<file path="src/rtl/apb_uart_master_if.sv">
// apb_uart_master_if: APB bus between the requester and a UART completer
interface apb_uart_master_if;
  logic [31:0] PADDR;
  logic [31:0] PWDATA;
  logic [31:0] PRDATA;
  logic        PWRITE;
  logic        PSEL;
  logic        PENABLE;
  logic        PREADY;
  logic        PSLVERR;
  modport master (output PADDR, PWDATA, PWRITE, PSEL, PENABLE, input PRDATA, PREADY, PSLVERR);
  modport slave  (input PADDR, PWDATA, PWRITE, PSEL, PENABLE, output PRDATA, PREADY, PSLVERR);
endinterface

</file>
<file path="src/rtl/apb_uart_master.sv">
// apb_uart_master: single-outstanding command to APB requester with wait timeout
module apb_uart_master #(
  parameter int TIMEOUT_CYCLES = 256
) (
  input  logic                      PCLK,
  input  logic                      PRESET,
  input  logic                      cmd_valid,
  output logic                      cmd_ready,
  input  logic                      cmd_write,
  input  logic [31:0]               cmd_addr,
  input  logic [31:0]               cmd_wdata,
  output logic                      rsp_valid,
  input  logic                      rsp_ready,
  output logic [31:0]               rsp_rdata,
  output logic                      rsp_err,
  output logic                      rsp_timeout,
  apb_uart_master_if.master         apb
);
  localparam int CW = $clog2(TIMEOUT_CYCLES + 1);
  typedef enum logic [1:0] {IDLE, SETUP, ACCESS, RESP} state_t;
  state_t state, state_d;
  logic [CW-1:0] cnt, cnt_d;
  logic [31:0] paddr, paddr_d, pwdata, pwdata_d, rdata_d;
  logic pwrite, pwrite_d, psel, psel_d, penable, penable_d;
  logic rv_d, err_d, to_d;
  assign cmd_ready = (state == IDLE) & ~PRESET;
  assign apb.PADDR = paddr;
  assign apb.PWDATA = pwdata;
  assign apb.PWRITE = pwrite;
  assign apb.PSEL = psel;
  assign apb.PENABLE = penable;
  always_ff @(posedge PCLK) begin
    if (PRESET) begin
      state <= IDLE;
      cnt <= '0;
      paddr <= '0;
      pwdata <= '0;
      pwrite <= 1'b0;
      psel <= 1'b0;
      penable <= 1'b0;
      rsp_valid <= 1'b0;
      rsp_rdata <= '0;
      rsp_err <= 1'b0;
      rsp_timeout <= 1'b0;
    end else begin
      state <= state_d;
      cnt <= cnt_d;
      paddr <= paddr_d;
      pwdata <= pwdata_d;
      pwrite <= pwrite_d;
      psel <= psel_d;
      penable <= penable_d;
      rsp_valid <= rv_d;
      rsp_rdata <= rdata_d;
      rsp_err <= err_d;
      rsp_timeout <= to_d;
    end
  end
  always_comb begin
    state_d = state;
    cnt_d = cnt;
    paddr_d = paddr;
    pwdata_d = pwdata;
    pwrite_d = pwrite;
    psel_d = psel;
    penable_d = penable;
    rv_d = rsp_valid;
    rdata_d = rsp_rdata;
    err_d = rsp_err;
    to_d = rsp_timeout;
    case (state)
      IDLE: if (cmd_valid) begin
        if (cmd_addr[1:0] == 2'b00) begin
          state_d = SETUP;
          psel_d = 1'b1;
          paddr_d = cmd_addr;
          pwrite_d = cmd_write;
          pwdata_d = cmd_write ? cmd_wdata : '0;
        end else begin
          state_d = RESP;
          rv_d = 1'b1;
          rdata_d = '0;
          err_d = 1'b1;
          to_d = 1'b0;
        end
      end
      SETUP: begin
        state_d = ACCESS;
        penable_d = 1'b1;
        cnt_d = '0;
      end
      ACCESS: if (apb.PREADY || cnt == CW'(TIMEOUT_CYCLES - 1)) begin
        state_d = RESP;
        psel_d = 1'b0;
        penable_d = 1'b0;
        rv_d = 1'b1;
        rdata_d = (apb.PREADY && !pwrite && !apb.PSLVERR) ? apb.PRDATA : '0;
        err_d = apb.PREADY ? apb.PSLVERR : 1'b1;
        to_d = ~apb.PREADY;
      end else begin
        cnt_d = cnt + CW'(1);
      end
      RESP: if (rsp_ready) begin
        state_d = IDLE;
        rv_d = 1'b0;
      end
      default: state_d = IDLE;
    endcase
  end
endmodule

</file>
<file path="src/flat_wrapper.sv">
// flat-port wrapper written by rule: the top's interface ports become plain ports
module apb_uart_master_flat 
#(
  parameter int TIMEOUT_CYCLES = 256
)
  (PCLK, PRESET, cmd_valid, cmd_ready, cmd_write, cmd_addr, cmd_wdata, rsp_valid, rsp_ready, rsp_rdata, rsp_err, rsp_timeout, apb_PADDR, apb_PWDATA, apb_PWRITE, apb_PSEL, apb_PENABLE, apb_PRDATA, apb_PREADY, apb_PSLVERR);
  apb_uart_master_if apb_i ();
  input  logic PCLK;
  input  logic PRESET;
  input  logic cmd_valid;
  output logic cmd_ready;
  input  logic cmd_write;
  input  logic [31:0] cmd_addr;
  input  logic [31:0] cmd_wdata;
  output logic rsp_valid;
  input  logic rsp_ready;
  output logic [31:0] rsp_rdata;
  output logic rsp_err;
  output logic rsp_timeout;
  output wire logic [$bits(apb_i.PADDR)-1:0] apb_PADDR;
  output wire logic [$bits(apb_i.PWDATA)-1:0] apb_PWDATA;
  output wire logic [$bits(apb_i.PWRITE)-1:0] apb_PWRITE;
  output wire logic [$bits(apb_i.PSEL)-1:0] apb_PSEL;
  output wire logic [$bits(apb_i.PENABLE)-1:0] apb_PENABLE;
  input wire logic [$bits(apb_i.PRDATA)-1:0] apb_PRDATA;
  input wire logic [$bits(apb_i.PREADY)-1:0] apb_PREADY;
  input wire logic [$bits(apb_i.PSLVERR)-1:0] apb_PSLVERR;
  assign apb_PADDR = apb_i.PADDR;
  assign apb_PWDATA = apb_i.PWDATA;
  assign apb_PWRITE = apb_i.PWRITE;
  assign apb_PSEL = apb_i.PSEL;
  assign apb_PENABLE = apb_i.PENABLE;
  assign apb_i.PRDATA = apb_PRDATA;
  assign apb_i.PREADY = apb_PREADY;
  assign apb_i.PSLVERR = apb_PSLVERR;
  apb_uart_master #(.TIMEOUT_CYCLES(TIMEOUT_CYCLES)) u_core (.PCLK(PCLK), .PRESET(PRESET), .cmd_valid(cmd_valid), .cmd_ready(cmd_ready), .cmd_write(cmd_write), .cmd_addr(cmd_addr), .cmd_wdata(cmd_wdata), .rsp_valid(rsp_valid), .rsp_ready(rsp_ready), .rsp_rdata(rsp_rdata), .rsp_err(rsp_err), .rsp_timeout(rsp_timeout), .apb(apb_i));
endmodule
</file>
<file path="config.mk">
export PLATFORM = asap7
export DESIGN_NAME = apb_uart_master_flat
export DESIGN_NICKNAME = d
export VERILOG_FILES = /design/src/rtl/apb_uart_master_if.sv /design/src/rtl/apb_uart_master.sv /design/src/flat_wrapper.sv
export SDC_FILE = /design/constraint.sdc
export NUM_CORES = 1
export LEC_CHECK = 0
export BUFFER_PORTS_ARGS = -buffer_cell BUFx4_ASAP7_75t_R
export CORE_MARGIN = 1.5
export CORE_UTILIZATION = 47
export CORNER = BC
export DETAILED_ROUTE_END_ITERATION = 8
export PLACE_DENSITY = 0.8
export SETUP_SLACK_MARGIN = 50.0
export SYNTH_ARGS = -nofsm -noshare
export SYNTH_HDL_FRONTEND = slang
export SYNTH_SLANG_ARGS = --single-unit
</file>
<file path="constraint.sdc">
# times in ps, capacitances in fF
create_clock -name PCLK -period 590 [get_ports PCLK]
set_clock_uncertainty 5 [all_clocks]
set_input_delay 29.5 -clock PCLK [delete_from_list [all_inputs] [get_ports PCLK]]
set_output_delay 29.5 -clock PCLK [all_outputs]
set_load 0.5 [all_outputs]
</file>
==> results.cfg, run 1 <==
[status]
outcome = completed

[floorplan]
die_w_um = 15.01
ios = 206
start_util_pct = 47.62
die_area_um2 = 225.3
rows = 44
core_area_um2 = 142.4
dieHeight_um = 15.01

[cts]
tritoncts = built
clockRootBuffer = BUFx4
clkTransAtPathRegs_ps = 10
htreeDepth = 4
clock_latency_ps = 60
cts_inserted_buffers = 17
cts.sinks = 113
cts.path.max_buffers = 2
post-cts-setup-buffers = 0

[route]
wirelength_um = 1811
firstDrtPassIters = 4
viasPerCell = 6.410
ant_nets = 0
drc = 0
dr_total_vias = 5686
drtIter0Drc = 123
routedWlPerCell_um = 2.042

[placement]
place.gp.congestion = 0.5629
pre_cts_slack_ps = 253.3
place_hpwl_um = 1248
dp.cells = 787
place_area_um2 = 88.35
numPortBuffers = 205

[cells_and_area]
final_nets = 890
layoutNonFillerInstCount = 887
layout-drive-gt1-share_pct = 56.45
final_common_cell = BUFx4
area_delta_synth_final_pct = 45.99
antenna_cells = 0
design_area_um2 = 99.00
mostFrequentLayoutCells = BUFx4, INVx1, DFFHQNx1

[timing]
worstMarginPinSlew_ps = 240.6
slew_viol_final = 0
rsz0062_at_grt = false
fmax_mhz = 3493
worst_slack_ps = 303.8
holdWs_ps = 2.907
fin_crit_ps = 286.2
relSlewSlack_pct = 24.81
setup_viol = 0
setup_tns_ps = 0
hold_viol_final = 0
period_share_pct = 48.52

[grt]
grt_pass1_vias = 5653
grt_usage_pct = 9.770
grt-ovfl-total = 0
grt_pass1_wl_um = 2799
grt_max_degree = 104

[critical_path]
start_kind = input pin
cp-end-kind = flip-flop
worstPathMaxFanout = 103
cp_data_required_time_ps = 631
critical_path_class = input pin to flip-flop
critPathArrivalTime_ps = 327

[yosys]
yosysWarnings = 1
syn_nets = 632
syn_area_um2 = 67.81
synth_area_leader_cell = DFFHQNx1
ys_seq_area_share_pct = 48.59
synth_top_area_share_pct = 48.59
ys_top_cells_by_area = DFFHQNx1, INVx1, OA211x2, AO32x2, AND3x1
ys_ff_latch = 113
yosysUniqueCellTypes = 31
syn-mean-instance-area_um2 = 0.1282
postSynthCellCount = 529

[power]
power.leakage_nw = 69.42
power_density_nw_per_um2 = 8023
ir_drop_mv = 2.134

[worst_hold_path]
worstHoldPathType = input pin to flip-flop

[job]
drv_cap = 0
[layout make-up]
type / instances / area, um2
inverter: 116 / 5.190
sequential: 113 / 32.95
tap: 88 / 2.566
multi-input combinational: 263 / 26.55
clock buffer: 31 / 5.613
timing repair buffer: 276 / 26.13
fill: 667 / 43.42
[synth_stat cells]
| library cell | n |
|---|---|
| NAND2x1 | 8 |
| AOI21x1 | 1 |
| AO21x1 | 35 |
| INVx3 | 1 |
| OA211x2 | 34 |
| OR5x1 | 2 |
| OR2x2 | 33 |
| AOI211x1 | 2 |
| OR4x1 | 3 |
| AO32x2 | 28 |
| AO221x2 | 1 |
| OAI21x1 | 7 |
| AO32x1 | 6 |
| DFFHQNx1 | 113 |
| AND2x2 | 34 |
| AND3x1 | 38 |
| INVx1 | 114 |
| OAI22x1 | 1 |
| BUFx2 | 25 |
| NAND2x2 | 2 |
| INVx6 | 1 |
| AND4x1 | 3 |
| BUFx4f | 1 |
| BUFx3 | 7 |
| OA21x2 | 8 |
| NOR3x1 | 2 |
| NAND3x1 | 1 |
| OR3x2 | 1 |
| NOR2x1 | 4 |
| OR3x1 | 9 |
| BUFx6f | 4 |
[worst max-delay path, cell delays in order]
cell    delay [ps]
BUFx2           11
BUFx4           23
INVx2           83
AND3x1          41
AND4x1          78
AO32x2          42
[state kept, by name (all words and copies together) (netlist names), 2 cells and up]
| register | flops |
|---|---|
| u_core.apb.PADDR | 32 |
| u_core.apb.PWDATA | 32 |
| u_core.rsp_rdata | 32 |
| u_core.cnt | 9 |
| u_core.state | 2 |
[timing repair]
action	4_1_cts	5_1_grt
hold buffers	68	1
gates resized for setup	0	0
endpoints found under the setup margin	0	0
hold endpoints to repair	41	1
[path summary, 6_finish.rpt]
check / cells after the start / startpoint / to / slack, ps
hold reg to reg: 1 / u_core.cnt[2] / u_core.cnt[2] / 35
setup reg to reg: 5 / u_core.state[0] / u_core.apb.PADDR[26] / 304
hold / removal: 3 / apb_PREADY / u_core.rsp_err / 3
setup / recovery: 6 / PRESET / u_core.rsp_rdata[15] / 304
[stage by stage]
step	power [W]	util (%)
after floorplan	0.0003776	-
after global placement	0.0004146	62.04
after detailed placement	0.0004156	62.04
after CTS	0.0007952	69.46
after global routing	0.0008102	69.51
final	0.0007942	69.51
[cells by family (layout without fill, tap and decap cells)]
family	Yosys count	in the layout	share of synthesized area, %
buf+inv	153	423	12.26
compound gates	123	123	20.36
simple gates	140	140	18.79
flops	113	113	48.59
[metal layers]
layer	global-route usage (%)	wire (um)	share of wire (%)	vias up
M3	19.46	866	48	394
M1	-	-	-	2259
M5	5.208	151	8.3	0
M4	6.549	236	13	149
M6	0	0	0	0
M7	0	0	0	-
M2	16.92	556	31	2884
[report_power, final]
part	total, W	internal [W]	leakage, nW	switching, W
Sequential	0.000313	0.000306	18.6	0.00000708
Clock	0.000376	0.000256	5.19	0.000119
Combinational	0.000105	0.0000636	45.7	0.0000416
Total	0.000794	0.000626	69.4	0.000168
Power figures use the tool's default switching activity.
==> run 2: changes to the inputs <==
- clock period: 590 -> 285 ps (I/O delays scaled with it)
==> run 2 against run 1 <==
Compared with the run above: sequential share of layout area down 3.0 points; largest power group unchanged; design area rose by 10%; count of clock-buffer cells in the layout shrank 1; clock power increased by 100%; cell count rose by 15%; die area stayed put; critical endpoint is now u_core.rsp_rdata[5]; power up 110%; sequential power rose by 110%; register-to-register slack got worse by 250 ps; non-clock buffer count is 136 higher; worst hold slack lost 0.71 ps; core utilization up 7.0 points.
==> results.cfg, run 2 (synthesis gave the netlist of run 1 again) <==
[status]
outcome = completed

[cells_and_area]
area_delta_synth_final_pct = 60.59
fillers = 592
multi_input_area_um2 = 26.55
layout-drive-gt1-share_pct = 62.89
design_area_um2 = 108.9
mostFrequentLayoutCells = BUFx4, BUFx2, INVx1
layoutNonFillerInstCount = 1023
ff_latch_area_um2 = 32.97
fin_util_pct = 76.46
antenna_cells = 0
final_nets = 1026

[grt]
grt-ovfl-total = 0
grt_pass1_wl_um = 3038
grt_pass1_vias = 6245
grt_max_degree = 103
grt_usage_pct = 10.50

[worst_hold_path]
worstHoldPathType = input pin to flip-flop
hold_depth = 5

[route]
drc = 0
routedWlPerCell_um = 2.062
firstDrtPassIters = 4
dr_total_vias = 6504
drtIter0Drc = 162
ant_nets = 0
wirelength_um = 2109
viasPerCell = 6.358

[critical_path]
r2r_slack_ps = 57
cp-end-kind = flip-flop
rr_worst_depth = 5
slowest_stage = DFFHQNx2
max_stage_delay_ps = 63
cp_num_buf_inv = 1
worstPathMaxFanout = 35
critical_path_class = flip-flop to flip-flop
start_kind = flip-flop
cp_data_required_time_ps = 331
path_cells = INVx6 > OR4x1 > OA211x2 > NAND2x2 > AO32x2
critPathArrivalTime_ps = 274
crit_family = simple AND/OR/NAND/NOR gates
cp_num_cells = 5

[power]
power.leakage_nw = 75.59
power_density_nw_per_um2 = 15280
ir_drop_mv = 5.349

[placement]
dp.cells = 790
place_area_um2 = 88.79
place.gp.congestion = 0.5722
place_hpwl_um = 1238
numPortBuffers = 205

[cts]
htreeDepth = 4
clkTransAtPathRegs_ps = 10
cts.path.max_buffers = 2
post-cts-setup-buffers = 0
clockRootBuffer = BUFx4
clock_latency_ps = 63
tritoncts = built
cts_inserted_buffers = 17
cts.sinks = 113

[timing]
holdWs_ps = 2.200
rsz0062_at_grt = false
setup_viol = 0
hold_viol_final = 0
relSlewSlack_pct = 46.94
period_share_pct = 79.99
worstMarginPinSlew_ps = 169.8
fmax_mhz = 4386
slew_viol_final = 0
setup_tns_ps = 0
fin_crit_ps = 228.0

[floorplan]
die_w_um = 15.01
ios = 206
die_area_um2 = 225.3
core_area_um2 = 142.4
start_util_pct = 47.62
rows = 44
dieHeight_um = 15.01

[job]
drv_cap = 0
[run 2: cell types whose count changed in the layout (fill, tap and decap cells not counted)]
cell / change
BUFx24: -1
BUFx12: +1
DFFHQNx1: -1
BUFx4f: -1
DFFHQNx2: +1
INVx3: +1
BUFx2: +133
BUFx6f: +3
[run 2: path summary, 6_finish.rpt]
kind                        start                   end
setup / recovery  u_core.state[0]   u_core.rsp_rdata[5]
hold / removal       cmd_wdata[5]  u_core.apb.PWDATA[5]
hold reg to reg     u_core.cnt[5]         u_core.cnt[5]
setup reg to reg  u_core.state[0]   u_core.rsp_rdata[5]
[run 2: cell type report]
type | count | area share [%]
clock buffers | 30 | 4.860
inverters | 116 | 4.766
clock inverters | 1 | 0.06694
repair buffers | 412 | 33.30
multi-input cells | 263 | 24.38
flip-flops and latches | 113 | 30.27
well taps | 88 | 2.356
[run 2: power breakdown]
part	internal (W)	total, W	switching, W
clock	0.000501	0.000751	0.000250
sequential	0.000634	0.000647	0.0000133
combinational	0.000163	0.000265	0.000102
total	0.00130	0.00166	0.000365
[run 2: metal layers]
metal,vias to the layer above,track usage [%],wire length [um]
M1,2531,-,-
M2,3374,18.31,638
M4,156,5.977,237
M5,0,4.831,150
M3,443,22.22,1082
M6,0,0,0
M7,-,0,0
[run 2: repair_timing]
item / 4_1_cts / 5_1_grt
hold buffers: 165 / 37
hold endpoints to repair: 103 / 34
resized for setup: 0 / 1
endpoints found under the setup margin: 0 / 58
[run 2: worst min-delay path: cells and delay by family]
kind	cells	cell delay [ps]
buffers and inverters	2	28
AOI/OAI and AO/OA	1	12
and+or+nand+nor	2	24
[run 2: metrics by stage]
| stage | setup WS [ps] | total power (W) |
|---|---|---|
| after floorplan | 91.60 | 0.0007817 |
| after global placement | 55.66 | 0.0008595 |
| after detailed placement | 53.48 | 0.0008615 |
| after CTS | 55.89 | 0.001646 |
| after global routing | 53.60 | 0.001700 |
| final | 57.02 | 0.001664 |
==> run 3: changes to the inputs <==
- clock period: 285 -> 230 ps (I/O delays scaled with it)
==> run 3 against run 2 <==
Compared with the run above: non-clock buffer count is 83 higher; wire length is 16% higher; via count is 11% higher; sequential cell count stayed put; sequential share of layout area is 2.2 points lower; critical path type unchanged; largest power group unchanged.
==> results.cfg, run 3 (synthesis gave the netlist of run 1 again) <==
[route]
routedWlPerCell_um = 2.218
wl_m2_um = 695
wirelength_um = 2455
ant_nets = 0
firstDrtPassIters = 4
drtIter0Drc = 217
viasPerCell = 6.526
wl_m3_um = 1267
m4WireLength_um = 290
drc = 0
dr_total_vias = 7224

[critical_path]
worstPathMaxFanout = 17
start_kind = flip-flop
cp_data_required_time_ps = 277
slowest_stage = DFFHQNx2
critical_path_class = flip-flop to flip-flop
cp-end-kind = flip-flop
cp_num_buf_inv = 2
path_cells = INVx6 > OR4x1 > OA211x2 > NAND2x2 > BUFx6f > AO32x2
critPathArrivalTime_ps = 252
crit_family = compound AO/OA/AOI/OAI gates
max_stage_delay_ps = 56

[power]
finalPower_w = 0.002139
combPwrFrac_pct = 18.5
intPower_w = 0.001646
p_seq_share_pct = 37.4
power_density_nw_per_um2 = 18200
power.net_switching_w = 0.0004930
ir_drop_mv = 7.595
clkPwrFrac_pct = 44.1
power.leakage_nw = 85.58
switching_share_pct = 23.05

[placement]
place_hpwl_um = 1275
numPortBuffers = 205
place.gp.congestion = 0.5672

[timing]
holdWs_ps = 0.4215
fin_crit_ps = 204.9
hold_viol_final = 0
fmax_mhz = 4879
worstMarginPinSlew_ps = 96.38
setup_tns_ps = 0
rsz0062_at_grt = true
slew_viol_final = 0
setup_viol = 0
period_share_pct = 89.11
relSlewSlack_pct = 69.88

[grt]
grt-ovfl-total = 0
grt_usage_pct = 11.26
grt_max_degree = 103
grt_pass1_vias = 6548
grt_pass1_wl_um = 3243

[cts]
tritoncts = built
cts.sinks = 113
htreeDepth = 4
clockRootBuffer = BUFx4
cts_inserted_buffers = 17
clkTransAtPathRegs_ps = 11
clock_latency_ps = 61
cts.path.max_buffers = 2

[cells_and_area]
fillers = 471
mostFrequentLayoutCells = BUFx2, BUFx4, INVx1
fin_util_pct = 82.50
antenna_cells = 0
layout-drive-gt1-share_pct = 66.54
multi_input_area_um2 = 26.74
area_delta_synth_final_pct = 73.27
ff_latch_area_um2 = 32.98
final_common_cell = BUFx2
final_nets = 1109

[floorplan]
ios = 206
start_util_pct = 47.62
dieHeight_um = 15.01
rows = 44
core_area_um2 = 142.4
die_w_um = 15.01
die_area_um2 = 225.3

[status]
outcome = completed

[worst_hold_path]
worstHoldPathType = input pin to flip-flop

[job]
drv_cap = 0
[run 3: worst paths after layout]
kind,end,cells after the start,slack [ps],from
setup / recovery,u_core.rsp_rdata[15],6,25,u_core.state[0]
hold / removal,u_core.rsp_err,5,0.4,apb_PSLVERR
setup reg to reg,u_core.rsp_rdata[15],6,25,u_core.state[0]
hold reg to reg,u_core.apb.PSEL,1,37,u_core.apb.PSEL
[run 3: per-layer routing]
metal	GRT usage, %	vias to the layer above	part of all wire [%]
M7	0	-	0
M6	0	0	0
M5	5.765	0	8.2
M4	5.700	183	12
M3	24.11	650	52
M2	19.42	3694	28
M1	-	2697	-
[run 3: power groups by stage]
stage               sequential, W  combinational [W]  clock, W
CTS                      0.000799           0.000339  0.000941
finish                   0.000799           0.000397  0.000943
global placement         0.000821           0.000251         0
detailed placement       0.000822           0.000254         0
global route             0.000800           0.000408  0.000970
floorplan                0.000817           0.000153         0
[run 3: final cells by class]
cell class	instances	share of cell area (%)
clock buffers	26	4.293
clock inverters	6	0.3723
inverters	116	4.417
multi-input cells	263	22.76
flip-flops and latches	113	28.07
well taps	88	2.184
repair buffers	495	37.91
[run 3: worst reg2reg max path, stage by stage, from the launching register on]
cell      delay, ps
DFFHQNx2         56
INVx6            10
OR4x1            30
OA211x2          33
NAND2x2          15
BUFx6f           19
AO32x2           28
[run 3: timing repair]
action                                  CTS  global route
hold buffers                            170            71
gates cloned                              5             8
setup buffers                             9            15
pin swaps                                 9            41
endpoints found under the hold margin   105            46
endpoints found under the setup margin  106           108
gates resized for setup                  23            30
[run 3: metrics by stage]
stage	instances	instance area, um2	worst slack, ps
2_1_floorplan	529	67.99	37.08
3_3_place_gp	797	89.48	20.26
3_5_place_dp	797	89.48	16.80
4_1_cts	1013	109.4	35.02
5_1_grt	1107	117.5	26.39
6_report	1107	117.5	25.06
